==> src/rtl/adc_mod_mapper.sv <==
// adc_mod_mapper: averages one selected ADC channel per window and maps it to a DDS control word
module adc_mod_mapper #(
  parameter int ADC_WIDTH = 12,
  parameter int NUM_CH    = 4,
  parameter int AVG_LOG2  = 2,
  parameter int KF_WIDTH  = 32,
  parameter int OUT_WIDTH = 32
) (
  input  logic                        clk,
  input  logic                        rst,
  input  logic                        param_wen,
  input  logic [OUT_WIDTH-1:0]        center,
  input  logic [KF_WIDTH-1:0]         kf,
  input  logic [3:0]                  ch_sel,
  input  logic [ADC_WIDTH-1:0]        zero_cal,
  input  logic                        sat_en,
  input  logic                        adc_en,
  input  logic                        adc_valid,
  input  logic [NUM_CH*ADC_WIDTH-1:0] adc_data,
  output logic [OUT_WIDTH-1:0]        out_word,
  output logic                        out_valid,
  output logic                        overflow
);
  localparam int AW  = ADC_WIDTH + AVG_LOG2;
  localparam int CW  = AVG_LOG2 + 1;
  localparam int PW  = KF_WIDTH + ADC_WIDTH;
  localparam int OW1 = OUT_WIDTH + 1;
  localparam logic [CW-1:0] LAST = CW'((1 << AVG_LOG2) - 1);
  logic [OUT_WIDTH-1:0] p_center, a_center, c0, c1, c2;
  logic [KF_WIDTH-1:0]  p_kf, a_kf, k0, k1;
  logic [3:0]           p_ch, a_ch;
  logic [ADC_WIDTH-1:0] p_zero, a_zero, z0, avg0, mag1, sample;
  logic                 p_sat, a_sat, p_flag, s0, s1, s2, neg1, neg2;
  logic                 take, last, load, v0, v1, v2, prod_hi, ovf;
  logic [AW-1:0]        acc, acc_sum;
  logic [CW-1:0]        cnt;
  logic [PW-1:0]        prod2;
  logic [OW1-1:0]       prod_x, sum;
  logic [OUT_WIDTH-1:0] res;
  // accept/window-end/shadow-load decode and channel selection
  always_comb begin
    take    = adc_valid & adc_en;
    last    = take & (cnt == LAST);
    load    = p_flag & (last | ~adc_en);
    sample  = (32'(a_ch) < NUM_CH) ? adc_data[a_ch*ADC_WIDTH +: ADC_WIDTH] : '0;
    acc_sum = acc + AW'(sample);
  end
  // pending set captures writes; active set only changes at window boundaries or while idle
  always_ff @(posedge clk) begin
    if (rst) begin
      {p_center, p_kf, p_ch, p_zero, p_sat, p_flag} <= '0;
      {a_center, a_kf, a_ch, a_zero, a_sat} <= '0;
    end else begin
      if (load) {a_center, a_kf, a_ch, a_zero, a_sat} <= {p_center, p_kf, p_ch, p_zero, p_sat};
      if (param_wen) {p_center, p_kf, p_ch, p_zero, p_sat} <= {center, kf, ch_sel, zero_cal, sat_en};
      p_flag <= param_wen | (p_flag & ~load);
    end
  end
  // accumulator, sample counter and pipeline valids
  always_ff @(posedge clk) begin
    if (rst) begin
      acc <= '0;
      cnt <= '0;
      {v0, v1, v2} <= '0;
    end else begin
      acc <= (~adc_en | last) ? '0 : take ? acc_sum : acc;
      cnt <= (~adc_en | last) ? '0 : take ? cnt + 1'b1 : cnt;
      {v0, v1, v2} <= {last, v0, v1};
    end
  end
  // datapath: average plus a snapshot of the active set travels with each window result
  always_ff @(posedge clk) begin
    if (last) begin
      avg0 <= ADC_WIDTH'(acc_sum >> AVG_LOG2);
      {z0, k0, c0, s0} <= {a_zero, a_kf, a_center, a_sat};
    end
    neg1  <= avg0 < z0;
    mag1  <= (avg0 < z0) ? z0 - avg0 : avg0 - z0;
    {k1, c1, s1} <= {k0, c0, s0};
    prod2 <= PW'(k1) * PW'(mag1);
    {neg2, c2, s2} <= {neg1, c1, s1};
  end
  // final add/subtract with range check, clamp or wrap
  always_comb begin
    prod_hi = (prod2 >> OUT_WIDTH) != '0;
    prod_x  = OW1'(OUT_WIDTH'(prod2));
    sum     = neg2 ? {1'b0, c2} - prod_x : {1'b0, c2} + prod_x;
    ovf     = prod_hi | sum[OUT_WIDTH];
    res     = (ovf & s2) ? (neg2 ? '0 : '1) : sum[OUT_WIDTH-1:0];
  end
  // output register and sticky overflow
  always_ff @(posedge clk) begin
    if (rst) begin
      out_word  <= '0;
      out_valid <= 1'b0;
      overflow  <= 1'b0;
    end else begin
      out_valid <= v2;
      if (v2) out_word <= res;
      overflow <= (overflow & ~param_wen) | (v2 & ovf);
    end
  end
endmodule

==> config.mk <==
export PLATFORM = asap7
export DESIGN_NAME = adc_mod_mapper
export DESIGN_NICKNAME = d
export VERILOG_FILES = /design/src/rtl/adc_mod_mapper.sv
export SDC_FILE = /design/constraint.sdc
export NUM_CORES = 2
export LEC_CHECK = 0
export BUFFER_PORTS_ARGS = -buffer_cell BUFx2_ASAP7_75t_R
export CORE_ASPECT_RATIO = 0.7
export CORE_MARGIN = 1.5
export CORE_UTILIZATION = 35
export CORNER = BC
export DETAILED_ROUTE_END_ITERATION = 7
export GPL_TIMING_DRIVEN = 1
export PLACE_DENSITY = 0.59
export SKIP_CTS_REPAIR_TIMING = 1
export SLEW_MARGIN = 20
export SYNTH_ARGS = -nofsm -noshare
export SYNTH_HDL_FRONTEND = slang
export SYNTH_SLANG_ARGS = --single-unit
==> constraint.sdc <==
# times in ps, capacitances in fF
create_clock -name clk -period 690 [get_ports clk]
set_input_delay 69 -clock clk [delete_from_list [all_inputs] [get_ports clk]]
set_output_delay 69 -clock clk [all_outputs]
set_load 5 [all_outputs]
==> asap7_excerpts/config.mk <==
# Some lines of asap7/config.mk
# The design's config.mk overrides what is set with ?=.
export DONT_USE_CELLS          = *x1p*_ASAP7* *xp*_ASAP7*
export DONT_USE_CELLS          += SDF* ICG*
export MIN_ROUTING_LAYER       ?= M2
export MIN_CLK_ROUTING_LAYER   ?= M4
export MAX_ROUTING_LAYER       ?= M7
==> asap7_excerpts/tech.lef <==
# Some lines of asap7/lef/asap7_tech_1x_201209.lef
LAYER M2
  TYPE ROUTING ;
  DIRECTION HORIZONTAL ;
  WIDTH 0.018 ;
  PITCH 0.045 0.036 ;
END M2
LAYER M3
  TYPE ROUTING ;
  DIRECTION VERTICAL ;
  PITCH 0.036 ;
  WIDTH 0.018 ;
END M3
LAYER M4
  TYPE ROUTING ;
  DIRECTION HORIZONTAL ;
  PITCH 0.048 ;
  WIDTH 0.024 ;
END M4
LAYER M5
  TYPE ROUTING ;
  DIRECTION VERTICAL ;
  PITCH 0.048 ;
  WIDTH 0.024 ;
END M5
LAYER M6
  TYPE ROUTING ;
  DIRECTION HORIZONTAL ;
  PITCH 0.064 ;
  WIDTH 0.032 ;
END M6
LAYER M7
  TYPE ROUTING ;
  DIRECTION VERTICAL ;
  PITCH 0.064 ;
  WIDTH 0.032 ;
  TYPE ROUTING ;
  DIRECTION VERTICAL ;
END M7
# Some lines of asap7/lef/asap7sc7p5t_28_R_1x_220121a.lef
SITE asap7sc7p5t
  CLASS CORE ;
  SIZE 0.054 BY 0.270 ;
END asap7sc7p5t
==> asap7_excerpts/setRC.tcl <==
# Some lines of asap7/setRC.tcl
# Resistance in kohm and capacitance in fF, per um of wire. Final timing uses extracted values instead.
set_layer_rc -layer M2 -resistance 4.62311E-02 -capacitance 1.84542E-01
set_layer_rc -layer M3 -resistance 3.63251E-02 -capacitance 1.53955E-01
set_layer_rc -layer M4 -resistance 2.03083E-02 -capacitance 1.89434E-01
set_layer_rc -layer M5 -resistance 1.93005E-02 -capacitance 1.71593E-01
set_layer_rc -layer M6 -resistance 1.18619E-02 -capacitance 1.76146E-01
set_layer_rc -layer M7 -resistance 1.25311E-02 -capacitance 1.47030E-01
set_wire_rc -signal -resistance 3.23151E-02 -capacitance 1.73323E-01
set_wire_rc -clock -resistance 5.13971E-02 -capacitance 1.44549E-01
==> asap7_excerpts/cells.lib <==
/* An excerpt, not the whole library; the values are those that the flow read. It holds, for a
   selection of cell families, the type with the most instances after synthesis. Some cells of the
   worst setup path after layout are included. Some of that path's arcs have their delay table, with
   only the index points near the path's slews and loads. Of an arc's conditions, only those that
   set its delay on the path are kept. Units and nominal conditions, the same in each file, are
   given once. Other cells, attributes and tables are omitted. */
/* asap7/lib/NLDM/asap7sc7p5t_AO_RVT_FF_nldm_211120.lib.gz */
library (asap7sc7p5t_AO_RVT_FF_nldm_211120) {
  delay_model : table_lookup;
  capacitive_load_unit (1,ff);
  leakage_power_unit : "1pW";
  time_unit : "1ps";
  voltage_unit : "1V";
  nom_temperature : 0;
  nom_voltage : 0.77;
  operating_conditions (PVT_0P77V_0C) {
    process : 1;
    temperature : 0;
    voltage : 0.77;
  }
  lu_table_template (delay_template_7x7_x1) {
    variable_1 : input_net_transition;
    variable_2 : total_output_net_capacitance;
  }
  cell (AO32x1_ASAP7_75t_R) {
    area : 0.11664;
    pin (Y) {
      direction : output;
      function : "(A1 * A2 * A3) + (B1 * B2)";
      timing () {
        related_pin : "A3";
        timing_sense : positive_unate;
        timing_type : combinational;
        when : "(A1 * A2 * B1 * !B2)";
        cell_fall (delay_template_7x7_x1) {
          index_1 ("10, 20");
          index_2 ("1.44, 2.88, 5.76");
          values ( \
            "25.4616, 29.5861, 36.8245", \
            "27.8719, 31.988, 39.2396" \
          );
        }
      }
    }
    pin (A1) {
      direction : input;
      capacitance : 0.555933;
      rise_capacitance : 0.551033;
      fall_capacitance : 0.555933;
    }
    pin (A2) {
      direction : input;
      capacitance : 0.469737;
      rise_capacitance : 0.469737;
      fall_capacitance : 0.466388;
    }
    pin (A3) {
      direction : input;
      capacitance : 0.517448;
      rise_capacitance : 0.517448;
      fall_capacitance : 0.513832;
    }
    pin (B1) {
      direction : input;
      capacitance : 0.485909;
      rise_capacitance : 0.485159;
      fall_capacitance : 0.485909;
    }
    pin (B2) {
      direction : input;
      capacitance : 0.443089;
      rise_capacitance : 0.443089;
      fall_capacitance : 0.437955;
    }
  }
}
/* asap7/lib/NLDM/asap7sc7p5t_INVBUF_RVT_FF_nldm_220122.lib.gz */
library (asap7sc7p5t_INVBUF_RVT_FF_nldm_211120) {
  lu_table_template (delay_template_7x7_x1) {
    variable_1 : input_net_transition;
    variable_2 : total_output_net_capacitance;
  }
  cell (INVx1_ASAP7_75t_R) {
    area : 0.04374;
    leakage_power () {
      value : 32.6162;
    }
    pin (Y) {
      direction : output;
      function : "!A";
      timing () {
        related_pin : "A";
        timing_sense : negative_unate;
        timing_type : combinational;
        cell_rise (delay_template_7x7_x1) {
          index_1 ("10, 20, 40");
          index_2 ("1.44, 2.88, 5.76");
          values ( \
            "8.77241, 12.5882, 20.1878", \
            "11.5546, 16.0743, 23.6779", \
            "15.3862, 21.4407, 30.6086" \
          );
        }
      }
    }
    pin (A) {
      direction : input;
      capacitance : 0.683716;
      rise_capacitance : 0.683678;
      fall_capacitance : 0.683716;
    }
  }
}
/* asap7/lib/NLDM/asap7sc7p5t_OA_RVT_FF_nldm_211120.lib.gz */
library (asap7sc7p5t_OA_RVT_FF_nldm_211120) {
  lu_table_template (delay_template_7x7_x1) {
    variable_1 : input_net_transition;
    variable_2 : total_output_net_capacitance;
  }
  cell (OA21x2_ASAP7_75t_R) {
    area : 0.10206;
    pin (Y) {
      direction : output;
      function : "(A1 * B) + (A2 * B)";
      timing () {
        related_pin : "A2";
        timing_sense : positive_unate;
        timing_type : combinational;
        cell_fall (delay_template_7x7_x1) {
          index_1 ("5, 10, 20, 40");
          index_2 ("1.44, 2.88, 5.76, 11.52");
          values ( \
            "16.8908, 19.3758, 23.4994, 30.7403", \
            "18.2879, 20.7219, 24.8418, 32.0861", \
            "21.2878, 23.7336, 27.8441, 35.063", \
            "25.9783, 28.526, 32.736, 40.0696" \
          );
        }
      }
    }
    pin (A1) {
      direction : input;
      capacitance : 0.618357;
      rise_capacitance : 0.61012;
      fall_capacitance : 0.618357;
    }
    pin (A2) {
      direction : input;
      capacitance : 0.64849;
      rise_capacitance : 0.64849;
      fall_capacitance : 0.648421;
    }
    pin (B) {
      direction : input;
      capacitance : 0.636321;
      rise_capacitance : 0.636321;
      fall_capacitance : 0.629252;
    }
  }
}
/* asap7/lib/NLDM/asap7sc7p5t_SIMPLE_RVT_FF_nldm_211120.lib.gz */
library (asap7sc7p5t_SIMPLE_RVT_FF_nldm_250407) {
  lu_table_template (delay_template_7x7) {
    variable_1 : input_net_transition;
    variable_2 : total_output_net_capacitance;
  }
  cell (FAx1_ASAP7_75t_R) {
    area : 0.20412;
    pin (CON) {
      direction : output;
      function : "(!A * !B) + (!A * !CI) + (!B * !CI)";
    }
    pin (SN) {
      direction : output;
      function : "(A * B * !CI) + (A * !B * CI) + (!A * B * CI) + (!A * !B * !CI)";
      timing () {
        related_pin : "B";
        timing_sense : positive_unate;
        timing_type : combinational;
        when : "(!A * CI)";
        cell_fall (delay_template_7x7) {
          index_1 ("10, 20, 40");
          index_2 ("0.72, 1.44, 2.88, 5.76");
          values ( \
            "27.3898, 36.5802, 54.5155, 89.7752", \
            "30.2927, 39.5261, 57.5141, 92.8292", \
            "35.8554, 45.5019, 63.7409, 99.1487" \
          );
        }
      }
      timing () {
        related_pin : "B";
        timing_sense : non_unate;
        timing_type : combinational;
        cell_fall (delay_template_7x7) {
          index_1 ("5, 10, 20, 40");
          index_2 ("0.72, 1.44, 2.88, 5.76, 11.52");
          values ( \
            "26.0642, 35.2077, 53.072, 88.2657, 158.28", \
            "27.3898, 36.5802, 54.5155, 89.7752, 159.843", \
            "30.2927, 39.5261, 57.5141, 92.8292, 163.034", \
            "35.8554, 45.5019, 63.7409, 99.1487, 169.394" \
          );
        }
      }
    }
    pin (A) {
      direction : input;
      capacitance : 2.04328;
      rise_capacitance : 2.04328;
      fall_capacitance : 2.0414;
    }
    pin (B) {
      direction : input;
      capacitance : 2.24198;
      rise_capacitance : 2.23871;
      fall_capacitance : 2.24198;
    }
    pin (CI) {
      direction : input;
      capacitance : 1.65129;
      rise_capacitance : 1.64904;
      fall_capacitance : 1.65129;
    }
  }
  cell (NAND2x1_ASAP7_75t_R) {
    area : 0.08748;
    cell_leakage_power : 73.0228;
    leakage_power () {
      value : 73.0228;
    }
    pin (Y) {
      direction : output;
      function : "(!A) + (!B)";
    }
    pin (A) {
      direction : input;
      capacitance : 1.07898;
      rise_capacitance : 1.07898;
      fall_capacitance : 1.04531;
    }
    pin (B) {
      direction : input;
      capacitance : 1.08055;
      rise_capacitance : 1.07894;
      fall_capacitance : 1.08055;
    }
  }
  cell (NOR2x1_ASAP7_75t_R) {
    area : 0.08748;
    cell_leakage_power : 45.8729;
    leakage_power () {
      value : 45.8729;
    }
    pin (Y) {
      direction : output;
      function : "(!A * !B)";
      timing () {
        related_pin : "A";
        timing_sense : negative_unate;
        timing_type : combinational;
        cell_fall (delay_template_7x7) {
          index_1 ("40, 80");
          index_2 ("0.72, 1.44, 2.88");
          values ( \
            "13.8616, 16.8677, 21.8466", \
            "18.0619, 21.9238, 28.4973" \
          );
        }
      }
    }
    pin (A) {
      direction : input;
      capacitance : 1.08944;
      rise_capacitance : 1.05275;
      fall_capacitance : 1.08944;
    }
    pin (B) {
      direction : input;
      capacitance : 1.10419;
      rise_capacitance : 1.10419;
      fall_capacitance : 1.10223;
    }
  }
  cell (OR3x1_ASAP7_75t_R) {
    area : 0.08748;
    pin (Y) {
      direction : output;
      function : "(A) + (B) + (C)";
      timing () {
        related_pin : "C";
        timing_sense : positive_unate;
        timing_type : combinational;
        cell_fall (delay_template_7x7) {
          index_1 ("5, 10, 20, 40");
          index_2 ("0.72, 1.44, 2.88");
          values ( \
            "19.7481, 22.3152, 26.5745", \
            "20.6325, 23.1986, 27.4568", \
            "22.3352, 24.8895, 29.1497", \
            "24.8863, 27.5249, 31.9081" \
          );
        }
      }
    }
    pin (A) {
      direction : input;
      capacitance : 0.653695;
      rise_capacitance : 0.653695;
      fall_capacitance : 0.652467;
    }
    pin (B) {
      direction : input;
      capacitance : 0.613187;
      rise_capacitance : 0.60146;
      fall_capacitance : 0.613187;
    }
    pin (C) {
      direction : input;
      capacitance : 0.646268;
      rise_capacitance : 0.633163;
      fall_capacitance : 0.646268;
    }
  }
}
/* asap7/lib/NLDM/asap7sc7p5t_SEQ_RVT_FF_nldm_220123.lib */
library (asap7sc7p5t_SEQ_RVT_FF_nldm_220123) {
  lu_table_template (delay_template_7x7) {
    variable_1 : input_net_transition;
    variable_2 : total_output_net_capacitance;
  }
  cell (DFFHQNx1_ASAP7_75t_R) {
    area : 0.2916;
    leakage_power () {
      value : 150.698;
    }
    pin (QN) {
      direction : output;
      function : "IQN";
      timing () {
        related_pin : "CLK";
        timing_sense : non_unate;
        timing_type : rising_edge;
        cell_rise (delay_template_7x7) {
          index_1 ("5, 10, 20, 40");
          index_2 ("2.88, 5.76, 11.52, 23.04");
          values ( \
            "42.5329, 51.6495, 67.6078, 98.0141", \
            "44.0722, 53.2093, 69.1807, 99.5755", \
            "46.6707, 55.7888, 71.7458, 102.15", \
            "50.3807, 59.4977, 75.4545, 105.863" \
          );
        }
      }
    }
    pin (CLK) {
      direction : input;
      capacitance : 0.52201;
      rise_capacitance : 0.517449;
      fall_capacitance : 0.52201;
    }
    pin (D) {
      direction : input;
      capacitance : 0.62135;
      rise_capacitance : 0.62135;
      fall_capacitance : 0.619256;
    }
    ff (IQN,IQNN) {
      clocked_on : "CLK";
      next_state : "!D";
    }
  }
}
# ---- Word level (Yosys, flattened, before mapping)
# Index checks and enable logic that the tools add are counted.
dict set report totals {
  ff_bits 462
  latch_bits 0
  ramBits 0
  mem_bits_ro 0
  inputBits 134
  output_inout_bits 34
  elab_cells 66
  mem_count 0
}
dict set report op_classes {
  n_addsub 6
  n_mul 2
  div_mod_pow 0
  magnitude_cmp 2
  eq_ne 1
  n_shift 1
  n_mux 5
  bitwise 14
  reduce_logical 2
}
# cell count
set op_table {}
lappend op_table {{$mux W32} 2}
lappend op_table {{$shiftx A48 B9 Y12} 1}
lappend op_table {{$mul A32 B12 Y44} 1}
lappend op_table {{$reduce_bool A44 Y1} 1}
lappend op_table {{$add A32 B32 Y33} 1}
lappend op_table {{$mux W33} 1}
lappend op_table {{$sub A32 B32 Y33} 1}
lappend op_table {{$mux W12} 2}
lappend op_table {{$sub A12 B12 Y12} 2}
lappend op_table {{$add A14 B12 Y14} 1}
lappend op_table {{$lt A12 B12 Y1} 1}
lappend op_table {{$and A1 B1 Y1} 7}
lappend op_table {{$mul A4 B2 Y6 const B} 1}
lappend op_table {{$lt A4 B3 Y1 const B} 1}
lappend op_table {{$or A1 B1 Y1} 4}
lappend op_table {{$add A3 B1 Y3 const B} 1}
lappend op_table {{$eq A3 B2 Y1 const B} 1}
lappend op_table {{$not A1 Y1} 3}
lappend op_table {{$reduce_or A2 Y1} 1}

# ---- Depth between registers and ports, before layout
dict set report logic_depth {
  word_depth 7
  mapped_depth 26
  mapped_depth_nobuf 23
}

# ---- Least setup slack after synthesis
# Ideal clock, no wire load.
dict set report synth_timing {
  path_type {flip-flop to flip-flop}
  from {reg mag1[10]}
  to {reg prod2[40]}
  setup_time_ps 15.1
  arrival_ps 636.4
  t_required_ps 674.9
  path_slack_ps 38.6
  path_stages_with_launch 27
  n_path_buf 3
  synth_period_minus_slack_ps 651.4
  cell_sequence {DFFHQNx1 -> BUFx2 -> BUFx2 -> BUFx2 -> NOR2x1 -> FAx1 -> INVx1 -> FAx1 -> INVx1 -> FAx1 -> INVx1 -> FAx1 -> INVx1 -> FAx1 -> XOR2x2 -> NAND2x1 -> AO21x1 -> OR3x1 -> OA21x2 -> OA211x2 -> OR4x1 -> AO32x1 -> OA21x2 -> OR3x1 -> OA21x2 -> OA21x2 -> XNOR2x2}
}
dict set report synth_between {
  elab_chain_len 1
}
# element line
set synth_rtl {}
lappend synth_rtl {{start: declaration} 32} ;# logic [ADC_WIDTH-1:0] p_zero, a_zero, z0, avg0, mag1, sample;
lappend synth_rtl {{start signal: assignment} 78} ;# mag1 <= (avg0 < z0) ? z0 - avg0 : avg0 - z0;
lappend synth_rtl {{$mul A32 B12 Y44} 80} ;# prod2 <= PW'(k1) * PW'(mag1);
lappend synth_rtl {{end signal: assignment} 80}
lappend synth_rtl {{end: declaration} 37} ;# logic [PW-1:0] prod2;
# Every way passes these cells.
# A chain may end at the register's enable or synchronous reset.

# ---- Final worst setup path
dict set report layout_timing {
  from {reg mag1[5]}
  to {reg prod2[40]}
}
# The elaborated chain is that of the path after synthesis.

# ---- Use of the excerpt's cells after synthesis
# cell count area_um2
set synth_cell_usage {}
lappend synth_cell_usage {INVx1 887 38.797}
lappend synth_cell_usage {DFFHQNx1 462 134.719}
lappend synth_cell_usage {NOR2x1 388 33.942}
lappend synth_cell_usage {NAND2x1 327 28.606}
lappend synth_cell_usage {FAx1 301 61.440}
lappend synth_cell_usage {OA21x2 161 16.432}
lappend synth_cell_usage {OR3x1 69 6.036}
lappend synth_cell_usage {AO32x1 8 0.933}
lappend synth_cell_usage {{types not in the excerpt (37)} 1261 145.640}
lappend synth_cell_usage {total 3864 466.545}

# ---- Slew, load and delay along the final worst setup path
# Extracted parasitics: loads include the wires, and delays are computed at the effective capacitance, not at the whole load.
dict set report layout_launch {
  path_type {flip-flop to flip-flop}
  launch_clock_arrival_ps 66.4
}
# cell arc edges wire_delay_in_ps input_slew_ps fanout load_cap_fF cell_delay_ps
set layout_path_arcs {}
lappend layout_path_arcs {DFFHQNx1 {CLK to QN} {rise to rise} 0.0 13.3 8 9.84 64.5}
lappend layout_path_arcs {NOR2x1 {A to Y} {rise to fall} 1.8 68.6 1 2.66 25.5}
lappend layout_path_arcs {FAx1 {B to SN} {fall to fall} 0.5 30.1 1 1.10 37.9}
lappend layout_path_arcs {INVx1 {A to Y} {fall to rise} 0.1 26.3 1 2.23 15.4}
lappend layout_path_arcs {FAx1 {A to SN} {rise to fall} 0.2 19.9 1 0.91 32.8}
lappend layout_path_arcs {INVx1 {A to Y} {fall to rise} 0.1 22.8 1 2.11 14.2}
lappend layout_path_arcs {FAx1 {A to SN} {rise to fall} 0.1 18.3 1 0.86 32.0}
lappend layout_path_arcs {INVx1 {A to Y} {fall to rise} 0.0 22.1 1 3.34 17.5}
lappend layout_path_arcs {FAx1 {B to SN} {rise to fall} 0.9 25.2 1 0.72 31.7}
lappend layout_path_arcs {INVx1 {A to Y} {fall to rise} 0.1 20.3 1 2.30 14.3}
lappend layout_path_arcs {FAx1 {B to SN} {rise to fall} 0.1 18.7 3 3.11 59.5}
lappend layout_path_arcs {XOR2x2 {B to Y} {fall to rise} 0.2 64.7 3 3.56 40.3}
lappend layout_path_arcs {NAND2x1 {B to Y} {rise to fall} 0.4 16.4 1 0.74 7.1}
lappend layout_path_arcs {AO21x1 {B to Y} {fall to fall} 0.0 8.6 2 1.43 17.9}
lappend layout_path_arcs {OR3x1 {C to Y} {fall to fall} 0.1 11.8 1 0.80 21.2}
lappend layout_path_arcs {OA21x2 {A2 to Y} {fall to fall} 0.1 8.8 4 3.87 21.6}
lappend layout_path_arcs {OA211x2 {A1 to Y} {fall to fall} 0.6 14.8 1 0.86 23.3}
lappend layout_path_arcs {OR4x1 {B to Y} {fall to fall} 0.1 9.6 1 1.11 26.1}
lappend layout_path_arcs {AO32x1 {A3 to Y} {fall to fall} 0.2 12.5 3 2.79 29.8}
lappend layout_path_arcs {OA21x2 {A1 to Y} {fall to fall} 0.4 18.9 2 2.02 20.9}
lappend layout_path_arcs {OR3x1 {C to Y} {fall to fall} 0.3 9.9 2 1.67 23.7}
lappend layout_path_arcs {OA21x2 {A2 to Y} {fall to fall} 0.3 13.6 3 2.43 21.0}
lappend layout_path_arcs {OA21x2 {A2 to Y} {fall to fall} 0.2 10.8 1 1.06 17.8}
lappend layout_path_arcs {XNOR2x2 {B to Y} {fall to rise} 0.1 7.1 1 0.72 19.7}
dict set report layout_capture {
  arrival_ps 709.0
  t_required_ps 747.6
  path_slack_ps 38.6
}

==> summary.txt <==
Critical path
  • Crit-path max FO: 8
  • Arrival time at the worst endpoint: 709 ps
  • R2r setup slk: 39 ps
  • Crit Path Category: flop to flop
  • Crit start category: flop
  • Req. time, crit path: 748 ps
  • Worst setup EP type: flop

Cells and area
  • Area Growth Syn to Fin: 5.11%
  • Number of fill cells: 6263
  • Biggest register: prod2
  • Storage cell area: 135 um^2
  • Antenna diode count: 0
  • Finished Layout Cells: 4199
  • Share of cells above drive strength 1: 30.8%
  • Nets: 4335
  • Max reg flops: 44
  • Area of the multi-input gates: 277 um^2

Worst hold path
  • HP Class: input pin to flop

Yosys
  • Synth Net Count: 4299
  • Most common cell in the synthesized netlist: INVx1
  • Post-synthesis adder-cell area fraction: 15.6%
  • Xor and xnor area share after synthesis: 8.32%
  • Synth cell types: 45
  • Compound-Gate Fraction of Synth Area: 15.0%
  • Avg Synthesized Cell Area: 0.121 um^2
  • Post-synthesis sequential area ratio: 28.9%
  • Yosys top cell by area: DFFHQNx1
  • Synth Flop Type: DFFHQNx1
  • Yosys Warn Count: 1
  • Post-synthesis async set-or-reset flop share: 0%
  • Yosys reg bits: 462
  • Mapped Area: 467 um^2
  • Simple-gate share of the synthesized area: 20.5%
  • Top cell type's share of synthesized area: 28.9%
  • Top cells by area, synth: DFFHQNx1 29%, FAx1 13%, INVx1 8.3%, NOR2x1 7.3%, NAND2x1 6.1%
  • Mapped Cells: 3864
  • Largest family of logic cells by synthesized area: simple AND/OR/NAND/NOR gates
  • Top cells by instance count after synthesis: 887 x INVx1, 462 x DFFHQNx1, 388 x NOR2x1

Power
  • Internal power: 3.84 mW
  • Clock power frac: 14.4%
  • Static leakage: 332 nW
  • PwrDens: 12800 nW/um^2
  • P_sw: 2.42 mW
  • Reg power frac: 21.8%
  • Combinational Power Share: 63.8%
  • Sw Ratio: 38.6%
  • Worst vdd ir: 0.00692 V
  • Total power: 6.26 mW

CTS
  • Worst-path clk slew: 17 ps
  • Worst-Skew Late Latency: 75 ps
  • Total CTS buffers: 24
  • Clk buf depth: 3
  • CTS root buf: BUFx16f
  • H-tree levels: 1
  • CTS tree: done
  • Clk sinks: 462

STA
  • Slew headroom: 22.9%
  • Sum Neg Setup Slack: 0 ps
  • RSZ-0062 raised after global routing: false
  • Final clock skew: 11.8 ps
  • Fmax: 1540 MHz
  • Slew at the pin closest to its max-slew limit: 247 ps
  • # setup viols final: 0
  • Final Hold Fails: 0
  • Final worst-path cycle share: 94.4%
  • Max-slew violation total from the final report: 0
  • Final min period: 651 ps

Placement
  • Detailed Place HPWL: 7010 um
  • Placed insts: 4155
  • Port Buf Inserts: 167
  • GP Congestion: 0.574

Route
  • Via count: 28800
  • WL per Instance: 2.06 um
  • Via-to-Cell Ratio: 6.87
  • First drt pass iteration count: 4
  • Antenna viol nets, final: 0
  • Residual DRC: 0
  • Starting DRT DRC Count: 923
  • Total Wirelength: 8670 um

Floorplanning
  • Die height: 33.5 um
  • Row count: 112
  • Initial core utilization: 35.4%
  • Die ar.: 1560 um^2
  • Io pins: 168
  • Area of the core: 1320 um^2
  • Die width: 46.6 um

Global routing
  • Grt ovf: 0
  • First-pass GRT wire length: 13900 um
  • Vias in the first global route: 26100
  • Pin count of the biggest net entering global routing: 89
  • GRT Total Usage: 6.65%

Run status
  • Status: completed

Flow run
  • Max Cap Viol: 0
[cells by family (layout without fill, tap and decap cells)]
kind of cell               after synthesis  after routing
buffers and inverters                 1098           1152
adders and majority gates              386            386
and+or+nand+nor                       1073           1073
AOI/OAI and AO/OA                      603            603
xor gates and xnor gates               242            242
DFF                                    462            462
[through the flow]
step	setup WS [ps]	util [%]	cell area [um^2]	hold slack [ps]
floorplan	38.6	-	467	28.2
global placement	37.5	36.2	477	28.5
detailed placement	37.9	36.2	477	28.4
CTS	41.4	37.2	490	6.60
global route	17.3	37.2	490	15.9
finish	38.6	37.2	490	20.1
[power groups by stage]
| stage | combinational (mW) | clock [mW] | sequential [mW] |
|---|---|---|---|
| after global routing | 4.18 | 0.946 | 1.37 |
| after global placement | 4.01 | 0 | 1.40 |
| after CTS | 4.02 | 0.918 | 1.37 |
| after floorplan | 3.76 | 0 | 1.33 |
| final | 3.99 | 0.902 | 1.36 |
| after detailed placement | 4.02 | 0 | 1.40 |
[routing by layer]
metal  wire [um]  track usage (%)
M2          4180             19.2
M3          3500             10.9
M4           846             2.06
M5           134            0.669
M6             1                0
M7             0                0
[path summary, 6_finish.rpt]
kind / start / endpoint / cells past startpoint
worst max-delay path: mag1[5]$_DFF_P_ / prod2[40]$_DFF_P_ / 23
worst min-delay path: rst / overflow$_SDFF_PP0_ / 2
worst max register to register: mag1[5]$_DFF_P_ / prod2[40]$_DFF_P_ / 23
worst min register to register: c1[16]$_DFF_P_ / c2[16]$_DFF_P_ / 1
[cell usage in the layout, fill, tap and decap left out, types with 73 or more instances in the layout]
master	count
INVx1	886
DFFHQNx1	462
NOR2x1	387
NAND2x1	327
FAx1	301
OA211x2	210
BUFx2	170
XNOR2x2	168
OA21x2	161
OR2x2	112
AND2x2	95
AO21x1	88
MAJx2	85
XOR2x2	73
[worst max-delay path, stage by stage (launching register included)]
cell      delay, ps
DFFHQNx1         65
NOR2x1           26
FAx1             38
INVx1            15
FAx1             33
INVx1            14
FAx1             32
INVx1            18
FAx1             32
INVx1            14
FAx1             60
XOR2x2           40
NAND2x1           7
AO21x1           18
OR3x1            21
OA21x2           22
OA211x2          23
OR4x1            26
AO32x1           30
OA21x2           21
OR3x1            24
OA21x2           21
OA21x2           18
XNOR2x2          20
[layout make-up]
type                            instances  share of cell area (%)
Timing Repair Buffer                  221                    3.64
Inverter                              887                    7.91
Sequential cell                       462                    27.5
Multi-Input combinational cell       2304                    56.5
Tap cell                              281                    1.67
Clock buffer                           33                    2.36
Clock inverter                         11                   0.458
Power figures use the tool's default switching activity.
